File: src/rtl/axis_pkg.sv
// Shared types and default widths for the AXI-Stream receive endpoint.
// The AXIS_RX_LAST_EN macro selects whether beats carry a last flag.
package axis_pkg;

    localparam int AXIS_DATA_WIDTH = 512;
    localparam int AXIS_CNT_WIDTH  = 16;

    typedef enum logic [1:0] {
        EMPTY = 2'd0,
        ONE   = 2'd1,
        FULL  = 2'd2
    } axis_occ_e;

    typedef struct packed {
        logic                       last;
        logic [AXIS_DATA_WIDTH-1:0] data;
    } axis_beat_t;

endpackage

File: src/rtl/axis_skid_buffer.sv
// Two-entry FIFO skid buffer with registered upstream ready.
// Entry width is set by the top: data alone, or data plus last when AXIS_RX_LAST_EN is defined.
module axis_skid_buffer
    import axis_pkg::*;
#(
    parameter int ENTRY_W = AXIS_DATA_WIDTH
) (
    input  logic               clk,
    input  logic               resetN,
    input  logic               i_valid,
    output logic               o_ready,
    input  logic [ENTRY_W-1:0] i_entry,
    output logic               o_valid,
    input  logic               i_ready,
    output logic [ENTRY_W-1:0] o_entry
);

    axis_occ_e          r_occ;
    axis_occ_e          w_occ_nxt;
    logic               r_ready;
    logic [ENTRY_W-1:0] r_head;
    logic [ENTRY_W-1:0] r_tail;
    logic               w_push;
    logic               w_pop;

    assign w_push  = i_valid & r_ready;
    assign w_pop   = (r_occ != EMPTY) & i_ready;
    assign o_ready = r_ready;
    assign o_valid = (r_occ != EMPTY);
    assign o_entry = r_head;

    always_comb begin
        w_occ_nxt = r_occ;
        case (r_occ)
            EMPTY: if (w_push) w_occ_nxt = ONE;
            ONE: begin
                if (w_push && !w_pop)      w_occ_nxt = FULL;
                else if (!w_push && w_pop) w_occ_nxt = EMPTY;
            end
            FULL:    if (w_pop) w_occ_nxt = ONE;
            default: w_occ_nxt = EMPTY;
        endcase
    end

    // r_head is always the oldest beat; r_tail only holds the second one while FULL.
    always_ff @(posedge clk or negedge resetN) begin
        if (!resetN) begin
            r_occ   <= EMPTY;
            r_ready <= 1'b0;
            r_head  <= '0;
            r_tail  <= '0;
        end else begin
            r_occ   <= w_occ_nxt;
            r_ready <= (w_occ_nxt != FULL);
            case (r_occ)
                EMPTY: if (w_push) r_head <= i_entry;
                ONE: begin
                    if (w_push && w_pop) r_head <= i_entry;
                    else if (w_push)     r_tail <= i_entry;
                end
                FULL:    if (w_pop) r_head <= r_tail;
                default: ;
            endcase
        end
    end

endmodule

File: src/rtl/axi_stream_slave.sv
// AXI-Stream receive endpoint: skid buffer, per-message beat counter, protocol checker.
// Define AXIS_RX_LAST_EN to add last tracking (s_last, m_last, msg_done, msg_beats).
module axi_stream_slave
    import axis_pkg::*;
#(
    parameter int DATA_WIDTH = AXIS_DATA_WIDTH,
    parameter int CNT_WIDTH  = AXIS_CNT_WIDTH
) (
    input  logic                  clk,
    input  logic                  resetN,
    input  logic                  s_valid,
    output logic                  s_ready,
    input  logic [DATA_WIDTH-1:0] s_data,
`ifdef AXIS_RX_LAST_EN
    input  logic                  s_last,
`endif
    output logic                  m_valid,
    input  logic                  m_ready,
    output logic [DATA_WIDTH-1:0] m_data,
`ifdef AXIS_RX_LAST_EN
    output logic                  m_last,
    output logic                  msg_done,
    output logic [CNT_WIDTH-1:0]  msg_beats,
`endif
    output logic                  proto_err
);

`ifdef AXIS_RX_LAST_EN
    localparam int ENTRY_W = DATA_WIDTH + 1;
`else
    localparam int ENTRY_W = DATA_WIDTH;
`endif

    logic [ENTRY_W-1:0] w_s_entry;
    logic [ENTRY_W-1:0] w_m_entry;

`ifdef AXIS_RX_LAST_EN
    assign w_s_entry = {s_last, s_data};
    assign m_data    = w_m_entry[DATA_WIDTH-1:0];
    assign m_last    = w_m_entry[DATA_WIDTH];
`else
    assign w_s_entry = s_data;
    assign m_data    = w_m_entry;
`endif

    axis_skid_buffer #(
        .ENTRY_W (ENTRY_W)
    ) u_skid (
        .clk     (clk),
        .resetN  (resetN),
        .i_valid (s_valid),
        .o_ready (s_ready),
        .i_entry (w_s_entry),
        .o_valid (m_valid),
        .i_ready (m_ready),
        .o_entry (w_m_entry)
    );

    // A stalled beat must be held unchanged until accepted.
    logic               r_prev_stall;
    logic [ENTRY_W-1:0] r_prev_entry;
    logic               r_proto_err;
    logic               w_viol;

    assign w_viol    = r_prev_stall & (~s_valid | (w_s_entry != r_prev_entry));
    assign proto_err = r_proto_err;

    always_ff @(posedge clk or negedge resetN) begin
        if (!resetN) begin
            r_prev_stall <= 1'b0;
            r_prev_entry <= '0;
            r_proto_err  <= 1'b0;
        end else begin
            r_prev_stall <= s_valid & ~s_ready;
            r_prev_entry <= w_s_entry;
            if (w_viol) r_proto_err <= 1'b1;
        end
    end

`ifdef AXIS_RX_LAST_EN
    logic                 w_pop;
    logic [CNT_WIDTH-1:0] r_cnt;
    logic [CNT_WIDTH-1:0] w_cnt_inc;
    logic [CNT_WIDTH-1:0] r_msg_beats;
    logic                 r_msg_done;

    assign w_pop     = m_valid & m_ready;
    assign w_cnt_inc = (&r_cnt) ? r_cnt : r_cnt + 1'b1;
    assign msg_done  = r_msg_done;
    assign msg_beats = r_msg_beats;

    always_ff @(posedge clk or negedge resetN) begin
        if (!resetN) begin
            r_cnt       <= '0;
            r_msg_beats <= '0;
            r_msg_done  <= 1'b0;
        end else begin
            r_msg_done <= w_pop & m_last;
            if (w_pop) begin
                if (m_last) begin
                    r_msg_beats <= w_cnt_inc;
                    r_cnt       <= '0;
                end else begin
                    r_cnt <= w_cnt_inc;
                end
            end
        end
    end
`endif

endmodule

File: config.mk
export PLATFORM = ihp-sg13g2
export DESIGN_NAME = axi_stream_slave
export DESIGN_NICKNAME = d
export VERILOG_FILES = /design/src/rtl/axis_pkg.sv /design/src/rtl/axis_skid_buffer.sv /design/src/rtl/axi_stream_slave.sv
export SDC_FILE = /design/constraint.sdc
export NUM_CORES = 2
export LEC_CHECK = 0
export BUFFER_PORTS_ARGS = -buffer_cell sg13g2_buf_2
export CAP_MARGIN = 20
export CORE_MARGIN = 22
export CORE_UTILIZATION = 35
export CTS_CLUSTER_DIAMETER = 100
export DETAILED_ROUTE_END_ITERATION = 7
export SLEW_MARGIN = 30
export SYNTH_ARGS = -nofsm -noshare
export SYNTH_HDL_FRONTEND = slang
export SYNTH_SLANG_ARGS = --single-unit
File: constraint.sdc
create_clock -name clk -period 3.3 [get_ports clk]
set_input_delay 0.33 -clock clk [delete_from_list [all_inputs] [get_ports clk]]
set_output_delay 0.33 -clock clk [all_outputs]
set_load 0.01 [all_outputs]
* Word level (Yosys, flattened, before mapping) *
Index checks and enable logic that the tools add are counted.

word-level totals
  register bits = 1541
  bits of input ports = 516
  word-level logic and storage cells = 41

cells by class
  equality and inequality tests = 7
  multiplexer cells = 9
  bitwise operators = 8
  reduce and logical (&&, ||, !) cells = 10

operators by type and width
  operator            count
  $mux 512            3
  $pmux 512 s3        1
  $ne 512x512->1      1
  $mux 2              4
  $ne 2x1->1 const B  3
  $pmux 2 s3          1
  $and 1x1->1         4
  $reduce_and 4->1    1
  $logic_and 1x1->1   3
  $not 1->1           3
  $reduce_and 3->1    1
  $reduce_bool 3->1   1
  $eq 2x1->1 const B  1
  $eq 2x2->1 const B  1
  $logic_not 1->1     2
  $logic_not 2->1     1
  $ne 2x2->1 const B  1
  $reduce_bool 2->1   1
  $or 1x1->1          1

* Logic depth before layout (Yosys ltp) *
  depth after elaboration = 7
  mapped depth = 10
  depth with buffers taken out = 7

* By module *
From an unflattened synthesis, not the netlist that was laid out.

second synthesis, totals
  cells, all modules = 4470
  area total of the unflattened synthesis = 119168.0 um2

modules (own cells, without submodules)
  module            times used  cells each  area an instance (um2)  sequential area each (um2)
  axis_skid_buffer  1           2759        82433.6                 50311.5
  axi_stream_slave  1           1711        36734.3                 25180.2

* Worst setup path after synthesis *
Ideal clock, no wire load.

  path kind = in2reg
  start point = input s_data[9]
  end point = register r_proto_err, in the netlist proto_err
  library setup time = 0.124 ns
  arrival = 1.232 ns
  data required time = 3.176 ns
  slack = 1.944 ns
  stages = 7
  path through = xor2_1 -> nor4_1 -> nand4_1 -> nor4_2 -> nand4_1 -> nor4_2 -> a21oi_2

between the ends
  cells in the longest elaborated chain, start to end = 3

ends and longest elaborated chain
  item                  line                    source
  from (decl)           axi_stream_slave.sv:13  input logic [DATA_WIDTH-1:0] s_data,
  $ne 512x512->1        axi_stream_slave.sv:65  assign w_viol = r_prev_stall & (~s_valid | (w_s_entry != r_prev_entry));
  $or 1x1->1            axi_stream_slave.sv:65
  $and 1x1->1           axi_stream_slave.sv:65
  to (signal assigned)  axi_stream_slave.sv:72  r_proto_err <= 1'b0;
  to (signal assigned)  axi_stream_slave.sv:76  if (w_viol) r_proto_err <= 1'b1;
  to (decl)             axi_stream_slave.sv:62  logic r_proto_err;

Every way passes these cells.
A chain may end at the register's enable or synchronous reset.

* Worst setup path after layout *
  start point = input s_data[253]
  end point = register r_proto_err, in the netlist proto_err

Same word-level chain as after synthesis.

==> flow_summary.ini <==
[route]
drt_first_pass_iters = 6
final_antenna_net_count = 0
post-route-drc-count = 0
vias = 53878
wl_um = 412000
drtIter0Drc = 4402
wl_per_cell_um = 52.4
routed_via_density = 6.86

[placed_design]
place_area_um2 = 129000
gp_congestion = 0.644
hpwlAfterDp_um = 342000
portBuffers = 1030

[worst_setup_path]
path_max_fanout = 4
worstRegToRegCells = 7
cp-start-kind = input pin
crit_arrival_ps = 3020
end_kind = flip-flop
cp.required_ps = 3660
worstSetupPathType = input pin to flip-flop

[finish]
multi_input_area_um2 = 37500
area_growth_pct = 25.7
regArea_um2 = 75500
drive_gt1_share_pct = 17.4
fillCellCount = 18956
postLayoutCellArea_um2 = 149000
nNetsFinal = 8335

[synth]
yosys.area.top_type = dfrbpq_1
syn_area_per_cell_um2 = 21.2
synth_area_leaders = dfrbpq_1 64%, mux2_1 7.8%, o21ai_1 4.1%
synth_flop_cell = dfrbpq_1
yosysMostFrequentCell = dfrbpq_1
synth_cell_types = 32
yosys_warnings = 1
synth_cells = 5612
synth_nets = 6128
synth_top_area_share_pct = 63.5
synth_seq_cells = 1541
ys_top_cells_by_count = 1541 x dfrbpq_1, 536 x o21ai_1, 514 x nand2_1
ys_seq_area_share_pct = 63.5
synth_area_um2 = 119000

[global_route]
grt_pass1_wl_um = 542000
grt_pass1_vias = 53570
overflow = 0
grt_max_degree = 17
antenna_found_initial = 46
grt_usage_pct = 13.0

[floorplan]
taps = 0
chipHeight_um = 627
die_area_um2 = 393000
die_x_um = 627
num_rows = 153
num_io_pins = 1031
initial_core_util_pct = 35.3
fp.coreArea_um2 = 337000

[power]
p_leak_uw = 13.0
p_per_area_nw_per_um2 = 446
irDropWorstVdd_v = 0.0162

[status]
outcome = finished with violations
failed_checks = fanout limit

[clock_network]
cts_tree = done
cts_max_level = 5
cts_resized = 0
clk_latency_ps = 480
root_buffer = buf_16
clock_path_buffers = 4
cts_made_buffers = 246
cts_setup_buffers = 0
cts_num_sinks = 1541
cts.clk_slew.worst_paths_ps = 30
cts_hold_buf = 504

[timing]
skew_ps = 56.8
setup_tns_ps = 0
finalHoldViolations = 0
fin_crit_sh_pct = 80.4
fin_crit_ps = 2650
final-setup-viol-count = 0
grt_setup_unrepaired = false
relSlewSlack_pct = 65.8
drv_fanout = 4
report.final.slew_viol_count = 0
worst_slew_pin_slew_ps = 858
clock.fmax_ghz = 0.377

[job]
cap_viol_max_count = 0

[hold_path]
holdCritPathClass = input pin to flip-flop
whs_path_depth = 1
## path summary, 6_finish.rpt
check / endpoint / slack, ps / start
min: r_prev_entry[213] / 100 / s_data[213]
min in group asynchronous: u_skid.o_entry[469] / 400 / resetN
max: proto_err / 650 / s_data[253]
min reg2reg: u_skid.o_entry[214] / 280 / u_skid.o_entry[214]
max in group asynchronous: r_prev_entry[361] / 1820 / resetN
max reg2reg: proto_err / 900 / r_prev_entry[253]
## through the flow
| stage | setup slack (ps) | power (µW) | hold WS, ps | instances | util, % |
|---|---|---|---|---|---|
| finish | 645 | 66600 | 95.0 | 7855 | 44.3 |
| global route | 701 | 68500 | 3.52 | 7835 | 44.3 |
| CTS | 838 | 66200 | 0.591 | 7823 | 44.3 |
| detailed placement | 625 | 48800 | 275 | 7059 | 38.4 |
| global placement | 641 | 48400 | 272 | 7059 | 38.4 |
| floorplan | 1940 | 42700 | 279 | 5612 | - |
## routing by layer
layer,GRT usage [%],up-vias,wire (µm)
Metal1,-,24802,-
Metal2,27.8,26646,181000
Metal3,23.0,2257,201000
Metal4,1.18,173,25200
Metal5,0.360,-,4380
## cell usage in the layout (no fill, tap or decap), types with 2 or more instances in the layout
cell type,instances
nor2_1,49
a22oi_1,107
nor4_2,18
and2_1,467
a221oi_1,9
dfrbpq_1,1541
xnor2_1,119
nand4_1,96
inv_1,239
mux2_1,513
nor2b_1,327
a21oi_1,513
buf_16,255
antennanp,24
buf_2,1066
xor2_1,75
nand3_1,2
inv_4,2
nor4_1,106
nand2_1,514
nor3_1,4
buf_4,6
buf_1,677
dlygate4sd3_1,512
nand2b_1,57
o21ai_1,536
buf_8,11
## kinds of logic after synthesis
| kind of cell | after synthesis | share of synthesized area (%) |
|---|---|---|
| compound gates | 1167 | 9.12 |
| buf+inv | 550 | 4.89 |
| mux | 513 | 7.83 |
| xor+xnor | 194 | 2.37 |
| simple gates | 1647 | 12.2 |
| flops | 1541 | 63.5 |
## worst max-delay path: stages
cell	delay (ps)
dlygate4sd3_1	360
buf_2	170
xor2_1	180
nor4_1	730
nand4_1	540
nor4_2	230
nand4_1	170
nor4_2	200
a21oi_2	100
## registers in the layout (all words and copies together) (netlist names)
name	count
r_prev_stall	1
u_skid.r_tail	512
r_prev_entry	512
u_skid.o_entry	512
proto_err	1
u_skid.r_occ	2
u_skid.o_ready	1
## final cells by class
cell class,count,share of cell area (%)
antenna,24,0.0875
clock buffer,256,7.76
sequential,1541,50.6
clock inverter,4,0.0231
timing repair buffer,2271,15.6
multi-input combinational,3521,25.1
inverter,238,0.868
## power breakdown
part | internal [µW] | switching (µW)
registers | 33800 | 2620
clock network | 11300 | 5950
logic | 5700 | 7260
No activity file was read; power rests on OpenSTA's default activity.
